[src/rtl/frame_buf_pkg.sv]
// Shared definitions for the frame buffer write side: FSM state encodings and
// the position of the bank-select bit inside a memory address.
package frame_buf_pkg;

  localparam logic [1:0] ST_IDLE  = 2'd0;
  localparam logic [1:0] ST_WRITE = 2'd1;
  localparam logic [1:0] ST_DONE  = 2'd2;

  // The bank select is the address MSB; the bits below it index the pixel.
  function automatic int bank_bit(input int addr_w);
    return addr_w - 1;
  endfunction

endpackage

[src/rtl/frame_wr_ctrl.sv]
// Write-side controller for a ping-pong frame buffer: turns a pixel stream into
// registered memory writes and publishes the bank holding the last full frame.
module frame_wr_ctrl #(
  parameter int DATA_WIDTH   = 16,
  parameter int ADDR_WIDTH   = 4,
  parameter int FRAME_PIXELS = 8
) (
  input  logic                  clk,
  input  logic                  reset,
  input  logic                  in_valid,
  input  logic                  in_sof,
  input  logic [DATA_WIDTH-1:0] in_data,
  output logic                  in_ready,
  output logic                  wr_en,
  output logic [ADDR_WIDTH-1:0] wr_addr,
  output logic [DATA_WIDTH-1:0] wr_data,
  output logic                  rd_bank,
  output logic                  rd_valid,
  output logic                  frame_done,
  output logic                  sync_err
);
  import frame_buf_pkg::*;

  localparam int IDX_W    = ADDR_WIDTH - 1;
  localparam int BANK_BIT = bank_bit(ADDR_WIDTH);
  localparam logic [IDX_W-1:0] LAST_IDX = IDX_W'(FRAME_PIXELS - 1);
  localparam logic [IDX_W-1:0] IDX_ONE  = IDX_W'(1);

  logic [1:0]            state_q, state_d;
  logic                  bank_q, bank_d;
  logic [IDX_W-1:0]      idx_q, idx_d;
  logic                  wr_en_q, wr_en_d;
  logic [ADDR_WIDTH-1:0] addr_q, addr_d;
  logic [DATA_WIDTH-1:0] data_q, data_d;
  logic                  rd_bank_q, rd_bank_d;
  logic                  rd_valid_q, rd_valid_d;
  logic                  done_q, done_d;
  logic                  err_q, err_d;
  logic                  accept;

  function automatic logic [ADDR_WIDTH-1:0] make_addr(input logic bank,
                                                      input logic [IDX_W-1:0] idx);
    logic [ADDR_WIDTH-1:0] a;
    a                 = '0;
    a[BANK_BIT]       = bank;
    a[BANK_BIT-1:0]   = idx;
    return a;
  endfunction

  assign in_ready = (state_q != ST_DONE);
  assign accept   = in_valid & in_ready;

  always_comb begin
    state_d    = state_q;
    bank_d     = bank_q;
    idx_d      = idx_q;
    wr_en_d    = 1'b0;
    addr_d     = addr_q;
    data_d     = data_q;
    rd_bank_d  = rd_bank_q;
    rd_valid_d = rd_valid_q;
    done_d     = 1'b0;
    err_d      = 1'b0;
    case (state_q)
      ST_IDLE: begin
        // Beats before the first start-of-frame are dropped silently.
        if (accept && in_sof) begin
          wr_en_d = 1'b1;
          addr_d  = make_addr(bank_q, '0);
          data_d  = in_data;
          idx_d   = IDX_ONE;
          state_d = ST_WRITE;
        end
      end
      ST_WRITE: begin
        if (accept) begin
          wr_en_d = 1'b1;
          data_d  = in_data;
          if (in_sof) begin
            // Early sof restarts the frame in the same bank; rd_bank is untouched.
            err_d  = 1'b1;
            addr_d = make_addr(bank_q, '0);
            idx_d  = IDX_ONE;
          end else begin
            addr_d = make_addr(bank_q, idx_q);
            idx_d  = idx_q + 1'b1;
            if (idx_q == LAST_IDX) begin
              done_d  = 1'b1;
              state_d = ST_DONE;
            end
          end
        end
      end
      ST_DONE: begin
        // The last write is already committed, so the finished bank can be published.
        bank_d     = ~bank_q;
        rd_bank_d  = bank_q;
        rd_valid_d = 1'b1;
        idx_d      = '0;
        state_d    = ST_IDLE;
      end
      default: state_d = ST_IDLE;
    endcase
  end

  always_ff @(posedge clk or negedge reset) begin
    if (!reset) begin
      state_q    <= ST_IDLE;
      bank_q     <= 1'b0;
      idx_q      <= '0;
      wr_en_q    <= 1'b0;
      addr_q     <= '0;
      data_q     <= '0;
      rd_bank_q  <= 1'b1;
      rd_valid_q <= 1'b0;
      done_q     <= 1'b0;
      err_q      <= 1'b0;
    end else begin
      state_q    <= state_d;
      bank_q     <= bank_d;
      idx_q      <= idx_d;
      wr_en_q    <= wr_en_d;
      addr_q     <= addr_d;
      data_q     <= data_d;
      rd_bank_q  <= rd_bank_d;
      rd_valid_q <= rd_valid_d;
      done_q     <= done_d;
      err_q      <= err_d;
    end
  end

  assign wr_en      = wr_en_q;
  assign wr_addr    = addr_q;
  assign wr_data    = data_q;
  assign rd_bank    = rd_bank_q;
  assign rd_valid   = rd_valid_q;
  assign frame_done = done_q;
  assign sync_err   = err_q;

endmodule

[config.mk]
export PLATFORM = asap7
export DESIGN_NAME = frame_wr_ctrl
export DESIGN_NICKNAME = d
export VERILOG_FILES = /design/src/rtl/frame_buf_pkg.sv /design/src/rtl/frame_wr_ctrl.sv
export SDC_FILE = /design/constraint.sdc
export NUM_CORES = 1
export LEC_CHECK = 0
export ABC_CLOCK_PERIOD_IN_PS = 231
export BUFFER_PORTS_ARGS = -buffer_cell BUFx3_ASAP7_75t_R
export CAP_MARGIN = 30
export CORE_MARGIN = 1.2
export CORE_UTILIZATION = 25
export CORNER = TC
export DETAILED_ROUTE_END_ITERATION = 8
export GPL_ROUTABILITY_DRIVEN = 0
export PLACE_DENSITY = 0.58
export SLEW_MARGIN = 20
export SYNTH_ARGS = -nofsm -noshare
export SYNTH_HDL_FRONTEND = slang
export SYNTH_SLANG_ARGS = --single-unit
[constraint.sdc]
# times in ps, capacitances in fF
create_clock -name clk -period 231 [get_ports clk]
set_clock_uncertainty 20 [all_clocks]
set_input_delay 46.2 -clock clk [delete_from_list [all_inputs] [get_ports clk]]
set_output_delay 46.2 -clock clk [all_outputs]
set_load 2 [all_outputs]
==> results by stage, run 1 <==
Outcome:
- The run finished, with violations left.
- The final reports fail on negative setup slack.

Synth:
- The portion of the post-synthesis area used by sequential elements is 0.566.
- The share of synthesized area in the top cell type comes to 0.566.
- For this run, asynchronously set or reset flops after synthesis account for 1.00.
- The most repeated cell in the gate-level netlist after synthesis is DFFASRHQNx1.
- Synthesis inferred 31 register bits.
- The library cell occupying the most area in the post-synthesis netlist is DFFASRHQNx1.
- The total of warnings raised by yosys is 1.
- For this run, the leading register cell type out of synthesis is DFFASRHQNx1.
- By count the netlist is led by DFFASRHQNx1, INVx1, AO21x2, AND2x2, AO21x1.
- In the post-synthesis netlist, the biggest area contributors are DFFASRHQNx1, AO21x2, INVx1, AND2x2, BUFx6f.
- After synthesis the cells add up to 20.8 µm².
- The post-synthesis instance total is between 100 and 150.
- The unique cell type count in the Yosys netlist is 26.
- The mean area per synthesized cell is between 0.15 and 0.2 µm².

Timing:
- The number of max-slew violations in the final report is 0.
- The maximum clock rate is 4150 MHz.
- The worst path in the final design needs a cycle of roughly 240 ps, including I/O delays and setup.
- Headroom to the max-slew limit came out at 0.726.
- Setup violations remaining at the end of the flow were counted as 20.
- Setup repair after global routing could not meet its margin everywhere.
- The transition time at the pin with the least slew margin is 87.8 ps.
- The ratio of final minimum period to clock period is 1.04.
- Once routing completed, OpenROAD measured the worst setup slack at -10.1 ps.
- Final hold analysis gives a worst-case slack of 6.39 ps.
- The final count of hold timing violations was 0.

Critical path:
- The path depth of the worst reg2reg path is 6.
- The reg-to-reg startpoint is state_q[1].
- The largest stage delay on the critical path is 67 ps.
- The critical path in this run is classified as flip-flop to flip-flop.
- The critical path goes through BUFx3 > NAND2x2 > AO21x2 > INVx6 > AND2x2 > AO21x2.
- The endpoint identified for the worst register-to-register timing path is wr_data[14].
- For the worst setup path, the data arrival time is 255 ps.
- Together, buffers and inverters on the worst path number 2.
- The cell repeated most along the worst path is AO21x2.
- The worst-path cell with the longest stage delay is DFFASRHQNx1.
- STA puts the critical path data required time at 245 ps.
- Of all nets on the critical path, the largest fanout is 23.
- The sort of element at the start of the critical path is a flip-flop.
- The family of cells with the greatest summed delay on the critical path is flip-flops.
- The worst setup slack for register-to-register paths is -10 ps.
- The worst setup path is captured at a flip-flop.

Worst hold path:
- The worst hold path begins at in_data[4].
- The hold-critical path endpoint is wr_data[4].
- Counting instances, the worst hold path has a depth of 3.
- The worst hold path belongs to the class primary input to flip-flop.

Pwr:
- The share of total power in the clock network is 0.217.
- The power after layout is between 0.4 and 0.5 mW.
- For this design the ratio of total power to cell area is 16,600 mW/mm².
- In this run the static leakage power is 21.6 nW.
- The share of total power dissipated in combinational logic is 0.381.
- Summed over all nets, the switching power comes to 0.161 mW.
- The worst-case IR drop observed on VDD is around 3.3 mV.
- The switching power share of the total is 0.328.
- Of the total power, registers draw 0.401.
- The internal power summed over all cells is ~0.33 mW.

Route:
- The average via count per standard cell is 4.83.
- The post-detailed-routing wire length is 414 µm.
- After detailed routing, the number of remaining DRC violations is 0.
- The number of iterations in the first detailed-routing pass is 2.
- The count of nets left with antenna violations after detail routing is 0.
- For this block, the initial DRC count from the detailed router was 25.
- For this block, the via count after detailed routing is 1,416.
- The wire length per cell after detailed routing is ~1.4 µm.

Global routing:
- Entering global routing, the biggest net connects 24 pins.
- The via count of the first global-routing pass is 1,376.
- The total global routing overflow is 0.
- The global-route wire length before repair is around 680 µm.
- The total routing resource utilization after global routing is 0.0409.

Floorplanning:
- The die area is 133 µm².
- The floorplan step set the die height to 11.5 µm.
- The core area is 80.8 µm².
- The initial utilization of the core area, before any placement, comes to 0.257.
- From left edge to right edge, the die measures 11.5 µm.
- After floorplanning, the core was divided into 33 placement rows.
- The top-level I/O count is 46.

Finish:
- The layout cell share with drive strength beyond 1 is 0.498.
- The number of inserted filler cells in the final layout is 417.
- The sequential standard cell area is 11.8 µm².
- The total area of multi-input combinational cells is 6.82 µm².
- Excluding fillers, the count of instances in the completed layout stands at around 290.
- The final layout contains between 200 and 250 nets.
- The repair_antennas step left the layout with diodes totalling 0.
- The utilization after layout is 0.365.
- The post-synthesis to final-layout area growth is 42.0%.

Clock tree:
- The H-tree was split into 2 levels.
- The clock drives 31 sinks.
- The number of CTS-inserted buffers is 5.
- The clock-pin slew on the worst setup and hold paths is 29 ps.
- The tree is rooted in a BUFx2.
- The clock passes through at most 2 buffers.
- The clock latency reported for the late side of the worst-skew pair is 50 ps.
- TritonCTS built the clock tree.

Run:
- The max-cap check violation count is 0.

Place:
- The number of buffers added on ports is 45.
- The pre-CTS setup slack is 6.85 ps.
- In this run, placement finished with an instance count of ~280.
- The HPWL after detailed placement is 303 µm.
## power groups by stage
stage               Clock [mW]  Combinational (mW)  Sequential (mW)
floorplan                    0               0.133            0.198
finish                   0.107               0.187            0.197
global route             0.113               0.198            0.200
detailed placement           0               0.183            0.202
global placement             0               0.182            0.202
CTS                      0.109               0.190            0.198
## cells by family (layout without fill, tap and decap cells)
family	Yosys count	after routing	share of synthesized area
AO/OA/AOI/OAI	26	26	0.131
buffers and inverters	38	101	0.115
other	1	31	0.00211
AND/OR/NAND/NOR	37	37	0.178
XOR/XNOR	1	1	0.00772
flip-flops	31	31	0.566
## worst min-delay path: stages
cell,delay [ps]
BUFx3,14
AND2x4,16
AO21x2,19
## per-layer routing
| layer | vias to the layer above | global-route usage | wire length, µm |
|---|---|---|---|
| M5 | 0 | 0.0233 | 33 |
| M1 | 560 | - | - |
| M2 | 752 | 0.0868 | 164 |
| M7 | - | 0 | 0 |
| M6 | 0 | 0 | 0 |
| M4 | 31 | 0.0161 | 31 |
| M3 | 73 | 0.0757 | 185 |
## per-stage QoR
| step | TNS (ps) | instance area, µm² |
|---|---|---|
| global route | -333 | 29.5 |
| floorplan | -75.7 | 22.4 |
| CTS | -174 | 29.4 |
| detailed placement | 0 | 27.8 |
| global placement | 0 | 27.8 |
| finish | -154 | 29.5 |
## final cells by class
| type | count | area share |
|---|---|---|
| Timing Repair Buffer | 61 | 0.182 |
| Tie cell | 31 | 0.0459 |
| Inverter | 32 | 0.0509 |
| Sequential cell | 31 | 0.398 |
| Clock buffer | 8 | 0.0267 |
| Tap cell | 66 | 0.0652 |
| Multi-Input combinational cell | 64 | 0.231 |
## placed cells by master, fill, tap and decap left out, drive strengths merged
master / Yosys / layout
BUF: 6 / 69
AND2: 16 / 16
TIEHI: 1 / 31
NOR3: 2 / 2
AOI21: 1 / 1
DFFASRHQN: 31 / 31
AO21: 19 / 19
OAI21: 1 / 1
OAI22: 2 / 2
OA211: 2 / 2
OA21: 1 / 1
NOR2: 3 / 3
OR3: 4 / 4
NAND2: 4 / 4
INV: 32 / 32
XOR2: 1 / 1
AND3: 3 / 3
AND4: 3 / 3
OR2: 2 / 2
## worst max path at each step
| stage | startpoint | to | slack (ps) | depth (start not counted) |
|---|---|---|---|---|
| after floorplan | state_q[1] | wr_data[14] | -6 | 7 |
| after global routing | state_q[1] | wr_data[2] | -19 | 6 |
| after CTS | state_q[1] | wr_data[14] | -11 | 6 |
| after global placement | state_q[1] | wr_data[2] | 10 | 5 |
| final | state_q[1] | wr_data[14] | -10 | 6 |
| after detailed placement | state_q[1] | wr_data[7] | 7 | 5 |
## state kept, by name, summed over array words and instances, names as in the netlist
| register | count |
|---|---|
| state_q | 2 |
| rd_valid | 1 |
| wr_en | 1 |
| wr_data | 16 |
| rd_bank | 1 |
| bank_q | 1 |
| sync_err | 1 |
| wr_addr | 4 |
| frame_done | 1 |
| idx_q | 3 |
## timing repair
action,in CTS,in global routing
hold buffers,6,0
resized for setup,2,1
hold endpoints to repair,32,0
pin swaps,1,1
setup buffers,3,1
setup endpoints to repair,2,21
Note: power is estimated with default switching activity, not from simulation.
==> inputs of run 2 (changes only) <==
ABC_AREA = 1   (was not set)
==> run 2 against run 1 <==
  * First-iteration DRC count is 68% lower
  * Area after synthesis is 4.1% higher
  * Synthesized cell count up 8.2%
  * Global-route usage shrank 0.23 points
  * The flow still finishes with violations (negative setup slack)
  * Core utilization grew 3.4 points
  * Highest routed layer unchanged
  * Sequential share of layout area is 4.0 points lower
  * Final cell count is 13% higher
  * Wire length increased by 2.9%
  * Power up 6.0%
==> results by stage, run 2 <==
Finish:
- Commonest cells after routing, fill and taps aside: BUFx3, INVx1, DFFASRHQNx1, TIEHIx1, BUFx2 (was BUFx3, DFFASRHQNx1, TIEHIx1, INVx1, AO21x2).
- The final cell area excluding filler cells came to 32.8 µm² (was 29.5 µm²).
- The number of flip-flops under the largest register name is 16 (unchanged).
- The number of inserted filler cells in the final layout is 446 (was 417).
- The number of diodes added for antenna fixing is 0 (unchanged).
- The final non-filler cell total came to 331 (was 293).
- The final layout net count was 284 (was 246).
- The most common library cell in the layout ignoring fill and taps is BUFx3 (unchanged).
- The layout cell share with drive strength beyond 1 is 0.381 (was 0.498).
- The post-synthesis to final-layout area growth came to 51.7% (was 42.0%).
- The utilization after layout is 0.399 (was 0.365).

Place:
- The detailed placer's ending HPWL is 321 µm (was 303 µm).
- The number of cells in the design after placement is 293 (was 275).
- The post-place instance area is 29.5 µm² (was 27.8 µm²).
- The number of buffers added on ports is 45 (unchanged).

Route:
- The number of iterations in the first detailed-routing pass is 2 (unchanged).
- The wire length per cell after detailed routing was 1.29 µm (was 1.41 µm).
- The number of remaining DRC errors is 0 (unchanged).
- The total number of vias is 1,594 (was 1,416).
- The post-detailed-routing wire length is 426 µm (was 414 µm).
- The first-iteration detailed-routing DRC count was 8 (was 25).
- The count of nets left with antenna violations after detail routing is 0 (unchanged).
- The average via count per standard cell is 4.82 (was 4.83).

Timing:
- The worst slew slack as a fraction of its limit is 0.733 (was 0.726).
- The transition time at the pin with the least slew margin is 85.6 ps (was 87.8 ps).
- The number of setup violations in the final report is 24 (was 20).
- The slack of the critical path is -19.3 ps (was -10.1 ps).
- The final count of hold timing violations is 0 (unchanged).
- The number of max-slew violations in the final report is 0 (unchanged).
- The sum of negative setup slack was -252 ps (was -154 ps).
- The ratio of final minimum period to clock period is 1.08 (was 1.04).
- The clock period minus final worst setup slack is 250 ps (was 241 ps).
- The maximum clock rate came to 3990 MHz (was 4150 MHz).
- RSZ-0062 raised after global routing: true (unchanged).

Critical path:
- The sort of element at the start of the critical path is a flip-flop (unchanged).
- The worst setup slack for register-to-register paths is -19 ps (was -10 ps).
- The signal arrival time at the worst endpoint is 264 ps (was 255 ps).
- The required arrival time at the worst endpoint was 245 ps (about the same).
- The worst-path maximum fanout is 6 (was 23).
- The kind of end point of the critical path is a flip-flop (unchanged).
- The reg-to-reg startpoint is state_q[0] (was state_q[1]).
- The end of the worst register-to-register path is wr_addr[3] (was wr_data[14]).
- The critical path launch point was state_q[0] (was state_q[1]).
- The path type of the worst setup path is flip-flop to flip-flop (unchanged).
- The path depth of the worst reg2reg path came to 7 (was 6).
- The critical path endpoint is wr_addr[3] (was wr_data[14]).

Synth:
- The async set-reset flop share out of synthesis was 1.00 (unchanged).
- The total of warnings raised by yosys came to 1 (unchanged).
- The most frequently used flop master after synthesis is DFFASRHQNx1 (unchanged).
- The most repeated cell in the gate-level netlist after synthesis is INVx1 (was DFFASRHQNx1).
- The unique cell type count in the Yosys netlist was 19 (was 26).
- The cell area after synthesis is 21.6 µm² (was 20.8 µm²).
- The post-synthesis instance total is 145 (was 134).
- The library cell occupying the most area in the post-synthesis netlist is DFFASRHQNx1 (unchanged).
- The mean area per synthesized cell was 0.149 µm² (was 0.155 µm²).
- The portion of the post-synthesis area used by sequential elements came to 0.543 (was 0.566).
- Most used standard cells in the synthesized netlist: INVx1, DFFASRHQNx1, NAND2x1, OAI21x1 (was DFFASRHQNx1, INVx1, AO21x2, AND2x2, AO21x1).
- The flip-flop and latch count after synthesis is 31 (unchanged).
- The area share of the largest cell type after synthesis is 0.543 (was 0.566).
- Top area cells in the synthesized netlist: DFFASRHQNx1, OAI21x1, NAND2x1, INVx1, AO21x1 (was DFFASRHQNx1, AO21x2, INVx1, AND2x2, BUFx6f).

Global routing:
- The global-route wire length before repair is 673 µm (was 676 µm).
- The pin count of the biggest net entering global routing was 28 (was 24).
- The via count of the first global-routing pass was 1,524 (was 1,376).
- The total global routing overflow is 0 (unchanged).
- The total routing resource utilization after global routing is 0.0386 (was 0.0409).

Outcome:
- Outcome: complete, but fails checks (unchanged).
- Failing checks: negative setup slack (unchanged).

Floorplanning:
- The site row count is 33 (unchanged).
- The effective utilization at floorplan is 0.263 (was 0.257).
- The height of the die is 11.7 µm (was 11.5 µm).
- The core area was 82.3 µm² (was 80.8 µm²).
- The die extent in x came to 11.7 µm (was 11.5 µm).
- The top-level I/O count came to 46 (unchanged).
- The die area was 137 µm² (was 133 µm²).

Clock tree:
- The clock-pin slew on the worst setup and hold paths is 29 ps (about the same).
- The clock latency reported for the late side of the worst-skew pair came to 50 ps (about the same).
- The TritonCTS clock tree is built (unchanged).
- The sink count of the clock tree was 31 (unchanged).
- The total number of H-tree levels is 2 (unchanged).
- The maximum root-to-sink buffer count is 2 (unchanged).
- The number of CTS-inserted buffers is 5 (unchanged).
- The root buffer cell is BUFx2 (unchanged).

Pwr:
- The leakage component of the power is 24.0 nW (was 21.6 nW).
- The peak supply drop is 3.23 mV (was 3.27 mV).
- The power after layout came to 0.520 mW (was 0.491 mW).
- The total power per unit cell area is 15,900 mW/mm² (was 16,600 mW/mm²).

Run:
- The max-cap check violation count is 0 (unchanged).

Worst hold path:
- The worst hold-check path type is primary input to flip-flop (unchanged).
run 2: cell types whose count changed in the layout (fill, tap and decap cells not counted), moves of 4 or more:
cell	before	now
AND2x2	10	0
AND2x4	6	0
AO21x2	14	0
BUFx2	12	27
BUFx3	53	59
BUFx6f	2	6
NAND2x1	2	26
OAI21x1	1	26
OR3x1	4	0
run 2: how the worst min path moves through the flow:
stage / from / end / slack (ps) / cells past startpoint
after detailed placement: wr_data[12] / wr_data[12] / 37 / 1
final: in_data[10] / wr_data[10] / 8 / 4
after CTS: in_data[7] / wr_data[7] / 7 / 4
after global placement: wr_data[10] / wr_data[10] / 36 / 1
after floorplan: reset / rd_bank / -0.5 / 0
after global routing: in_data[9] / wr_data[9] / 5 / 4
run 2: power by group:
part | internal (mW) | leakage, nW | total, mW | switching, mW
Sequential | 0.171 | 5.12 | 0.196 | 0.0251
Clock | 0.0550 | 0.887 | 0.107 | 0.0520
Combinational | 0.0992 | 18.0 | 0.217 | 0.118
Total | 0.325 | 24.0 | 0.520 | 0.195
run 2: stage by stage:
step / setup slack (ps) / hold slack [ps]
floorplan: -20.0 / -0.468
global placement: 6.41 / 35.9
detailed placement: 2.42 / 36.6
CTS: -21.7 / 6.54
global route: -28.1 / 5.12
finish: -19.3 / 8.17
run 2: layout make-up:
cell class,count,area (µm²),area share
sequential,31,11.8,0.358
multi-input combinational,74,7.84,0.239
timing repair buffer,86,7.57,0.231
tap,66,1.92,0.0587
inverter,35,1.57,0.0480
tie,31,1.36,0.0413
clock buffer,8,0.787,0.0240
run 2: routing by layer:
layer / vias to the layer above / track usage / routed length [µm]
M2: 851 / 0.0893 / 175
M6: 0 / 0 / 0
M1: 643 / - / -
M5: 0 / 0.0142 / 20
M3: 77 / 0.0702 / 190
M7: - / 0 / 0
M4: 23 / 0.0161 / 39
run 2: what timing repair did:
item / in CTS / in global routing
setup buffers: 4 / 3
cloned: 1 / 1
pin swaps: 0 / 2
hold buffers: 21 / 0
hold endpoints to repair: 48 / 0
endpoints found under the setup margin: 2 / 25
gates resized for setup: 4 / 3
run 2: critical path, cell delays in order (launching register included):
cell,delay [ps]
DFFASRHQNx1,67
INVx2,15
BUFx3,24
OAI21x1,21
NOR2x2,25
BUFx6f,28
NAND2x1,11
OA21x2,23
run 2: logic make-up after synthesis:
logic type / Yosys count / synth area share
buffers and inverters: 39 / 0.0944
AND/OR/NAND/NOR: 38 / 0.170
AO/OA/AOI/OAI: 35 / 0.183
flip-flops: 31 / 0.543
XOR/XNOR: 1 / 0.00742
other: 1 / 0.00202
==> inputs of run 3 (changes only) <==
PLACE_DENSITY = not set   (was 0.58)
PLACE_DENSITY_LB_ADDON = 0.15   (was not set)
==> run 3 against run 2 <==
  * Register-to-register slack about the same
  * Cell area grew 0.27%
  * The run still ends with negative setup slack unresolved
  * Critical path type is now flip-flop to primary output
  * Critical path depth is 3 lower
  * Fmax shrank 0.60%
  * Via count rose by 1.9%
  * Largest power group unchanged
==> results by stage, run 3 (synthesized netlist as in run 2, its figures left out) <==
Timing:
- The number of setup violations in the final report is 25 (was 24).
- RSZ-0062 raised after global routing: true (unchanged).
- The transition time at the pin with the least slew margin is 64.5 ps (was 85.6 ps).
- The clock period minus final worst setup slack is 252 ps (was 250 ps).
- The slack of the critical path is -20.8 ps (was -19.3 ps).
- The worst slew slack as a fraction of its limit is 0.798 (was 0.733).
- The final count of hold timing violations came to 0 (unchanged).
- The maximum clock rate is 3970 MHz (was 3990 MHz).
- The number of max-slew violations in the final report is 0 (unchanged).
- The ratio of final minimum period to clock period is 1.09 (was 1.08).
- The post-route worst hold slack is 4.70 ps (was 8.17 ps).

Floorplanning:
- The top-level I/O count is 46 (unchanged).
- The die extent in x is 11.7 µm (unchanged).
- The site row count is 33 (unchanged).
- The die area came to 137 µm² (unchanged).
- The core area is 82.3 µm² (unchanged).
- The effective utilization at floorplan is 0.263 (unchanged).
- The height of the die is 11.7 µm (unchanged).

Pwr:
- The leakage component of the power is 24.2 nW (was 24.0 nW).
- The share of power burned in registers is 0.371 (was 0.377).
- The power after layout is 0.530 mW (was 0.520 mW).
- The share of total power in the clock network came to 0.202 (was 0.206).
- The share of power burned in combinational logic came to 0.427 (was 0.417).
- The switching power share of the total was 0.375 (about the same).
- The total net switching power came to 0.199 mW (was 0.195 mW).
- The peak supply drop is 3.02 mV (was 3.23 mV).
- The internal power summed over all cells came to 0.331 mW (was 0.325 mW).
- The total power per unit cell area came to 16,100 mW/mm² (was 15,900 mW/mm²).

Run:
- The max-cap check violation count is 0 (unchanged).

Outcome:
- Failing checks: negative setup slack (unchanged).
- Outcome: complete, but fails checks (unchanged).

Route:
- The average via count per standard cell is 4.95 (was 4.82).
- The number of remaining DRC errors is 0 (unchanged).
- The post-detailed-routing wire length is 461 µm (was 426 µm).
- The first-iteration detailed-routing DRC count was 26 (was 8).
- The total number of vias was 1,625 (was 1,594).
- The number of iterations in the first detailed-routing pass is 2 (unchanged).
- The count of nets left with antenna violations after detail routing is 0 (unchanged).
- The wire length per cell after detailed routing is 1.41 µm (was 1.29 µm).

Critical path:
- The kind of end point of the critical path is a primary output (was flip-flop).
- The required arrival time at the worst endpoint is 165 ps (was 245 ps).
- The path depth of the worst reg2reg path is 7 (unchanged).
- The reg-to-reg startpoint is state_q[0] (unchanged).
- The sort of element at the start of the critical path is a flip-flop (unchanged).
- The end of the worst register-to-register path is wr_data[3] (was wr_addr[3]).
- The worst-path maximum fanout is 2 (was 6).
- The worst setup slack for register-to-register paths is -20 ps (was -19 ps).
- The signal arrival time at the worst endpoint is 186 ps (was 264 ps).
- The path type of the worst setup path is flip-flop to primary output (was flip-flop to flip-flop).

Finish:
- The total area of multi-input combinational cells was 7.90 µm² (was 7.84 µm²).
- The most common library cell in the layout ignoring fill and taps was BUFx3 (unchanged).
- The number of inserted filler cells in the final layout is 456 (was 446).
- Commonest cells after routing, fill and taps aside: BUFx3, INVx1, DFFASRHQNx1, TIEHIx1 (was BUFx3, INVx1, DFFASRHQNx1, TIEHIx1, BUFx2).
- The sequential standard cell area is 11.8 µm² (unchanged).
- The final layout net count is 282 (was 284).
- The number of diodes added for antenna fixing is 0 (unchanged).
- The number of flip-flops under the largest register name came to 16 (unchanged).
- The layout cell share with drive strength beyond 1 was 0.378 (was 0.381).
- The post-synthesis to final-layout area growth is 52.1% (was 51.7%).
- The final cell area excluding filler cells came to 32.9 µm² (was 32.8 µm²).

Global routing:
- The total routing resource utilization after global routing is 0.0421 (was 0.0386).
- The total global routing overflow is 0 (unchanged).
- The global-route wire length before repair is 729 µm (was 673 µm).
- The via count of the first global-routing pass is 1,518 (was 1,524).
- The pin count of the biggest net entering global routing is 20 (was 28).

Clock tree:
- The total number of H-tree levels is 2 (unchanged).
- The sink count of the clock tree is 31 (unchanged).
- The TritonCTS clock tree is built (unchanged).
- The maximum root-to-sink buffer count is 2 (unchanged).
- The number of CTS-inserted buffers was 5 (unchanged).
- The clock latency reported for the late side of the worst-skew pair is 50 ps (about the same).
- The root buffer cell is BUFx2 (unchanged).
- The clock-pin slew on the worst setup and hold paths is 29 ps (about the same).

Place:
- The post-place instance area came to 29.3 µm² (was 29.5 µm²).
- The number of buffers added on ports was 45 (unchanged).
- The detailed placer's ending HPWL came to 326 µm (was 321 µm).

Worst hold path:
- The worst hold-check path type is primary input to asynchronous set/reset pin (was primary input to flip-flop).
[run 3: per-layer routing]
metal  vias up  GRT usage  routed length [µm]
M7           -          0                   0
M6           0          0                   0
M5           0     0.0211                  32
M4          35     0.0184                  31
M3          65     0.0767                 216
M2         887     0.0919                 181
M1         638          -                   -
[run 3: power groups by stage]
stage / clock network (mW) / logic (mW) / registers (mW)
6_report: 0.107 / 0.227 / 0.197
5_1_grt: 0.115 / 0.240 / 0.199
4_1_cts: 0.110 / 0.215 / 0.197
3_5_place_dp: 0 / 0.200 / 0.201
3_3_place_gp: 0 / 0.200 / 0.201
2_1_floorplan: 0 / 0.128 / 0.200
[run 3: worst max-delay path by stage]
stage                             to       start  depth (start not counted)  slack [ps]
after CTS                   in_ready  state_q[1]                          4         -23
final                       in_ready  state_q[1]                          4         -21
after global routing        in_ready  state_q[1]                          4         -30
after detailed placement  wr_data[8]  state_q[0]                          6           1
after floorplan           wr_data[0]  state_q[0]                          6         -20
after global placement    wr_data[7]  state_q[0]                          6           2
[run 3: through the flow]
stage / util / cells / TNS (ps) / setup WS [ps]
CTS: 0.391 / 323 / -227 / -22.7
detailed placement: 0.356 / 291 / 0 / 0.958
finish: 0.400 / 328 / -375 / -20.8
global placement: 0.356 / 291 / 0 / 2.09
global route: 0.400 / 328 / -587 / -30.0
floorplan: - / 175 / -385 / -20.0
[run 3: critical path, stage by stage, from the launching register on]
cell         delay, ps
DFFASRHQNx1         70
BUFx6f              25
NOR2x2              12
INVx2               10
BUFx6f              18
[run 3: what timing repair did]
item,in CTS,in global routing
endpoints found under the setup margin,1,25
gates cloned,0,2
hold buffers,21,0
gates resized for setup,5,7
setup buffers,4,3
pin swaps,0,0
endpoints found under the hold margin,47,0
[run 3: cell type report]
type	instances	area share
clock buffers	7	0.0226
inverters	35	0.0483
multi-input cells	74	0.240
flip-flops and latches	31	0.357
well taps	66	0.0585
tie cells	31	0.0412
repair buffers	84	0.232
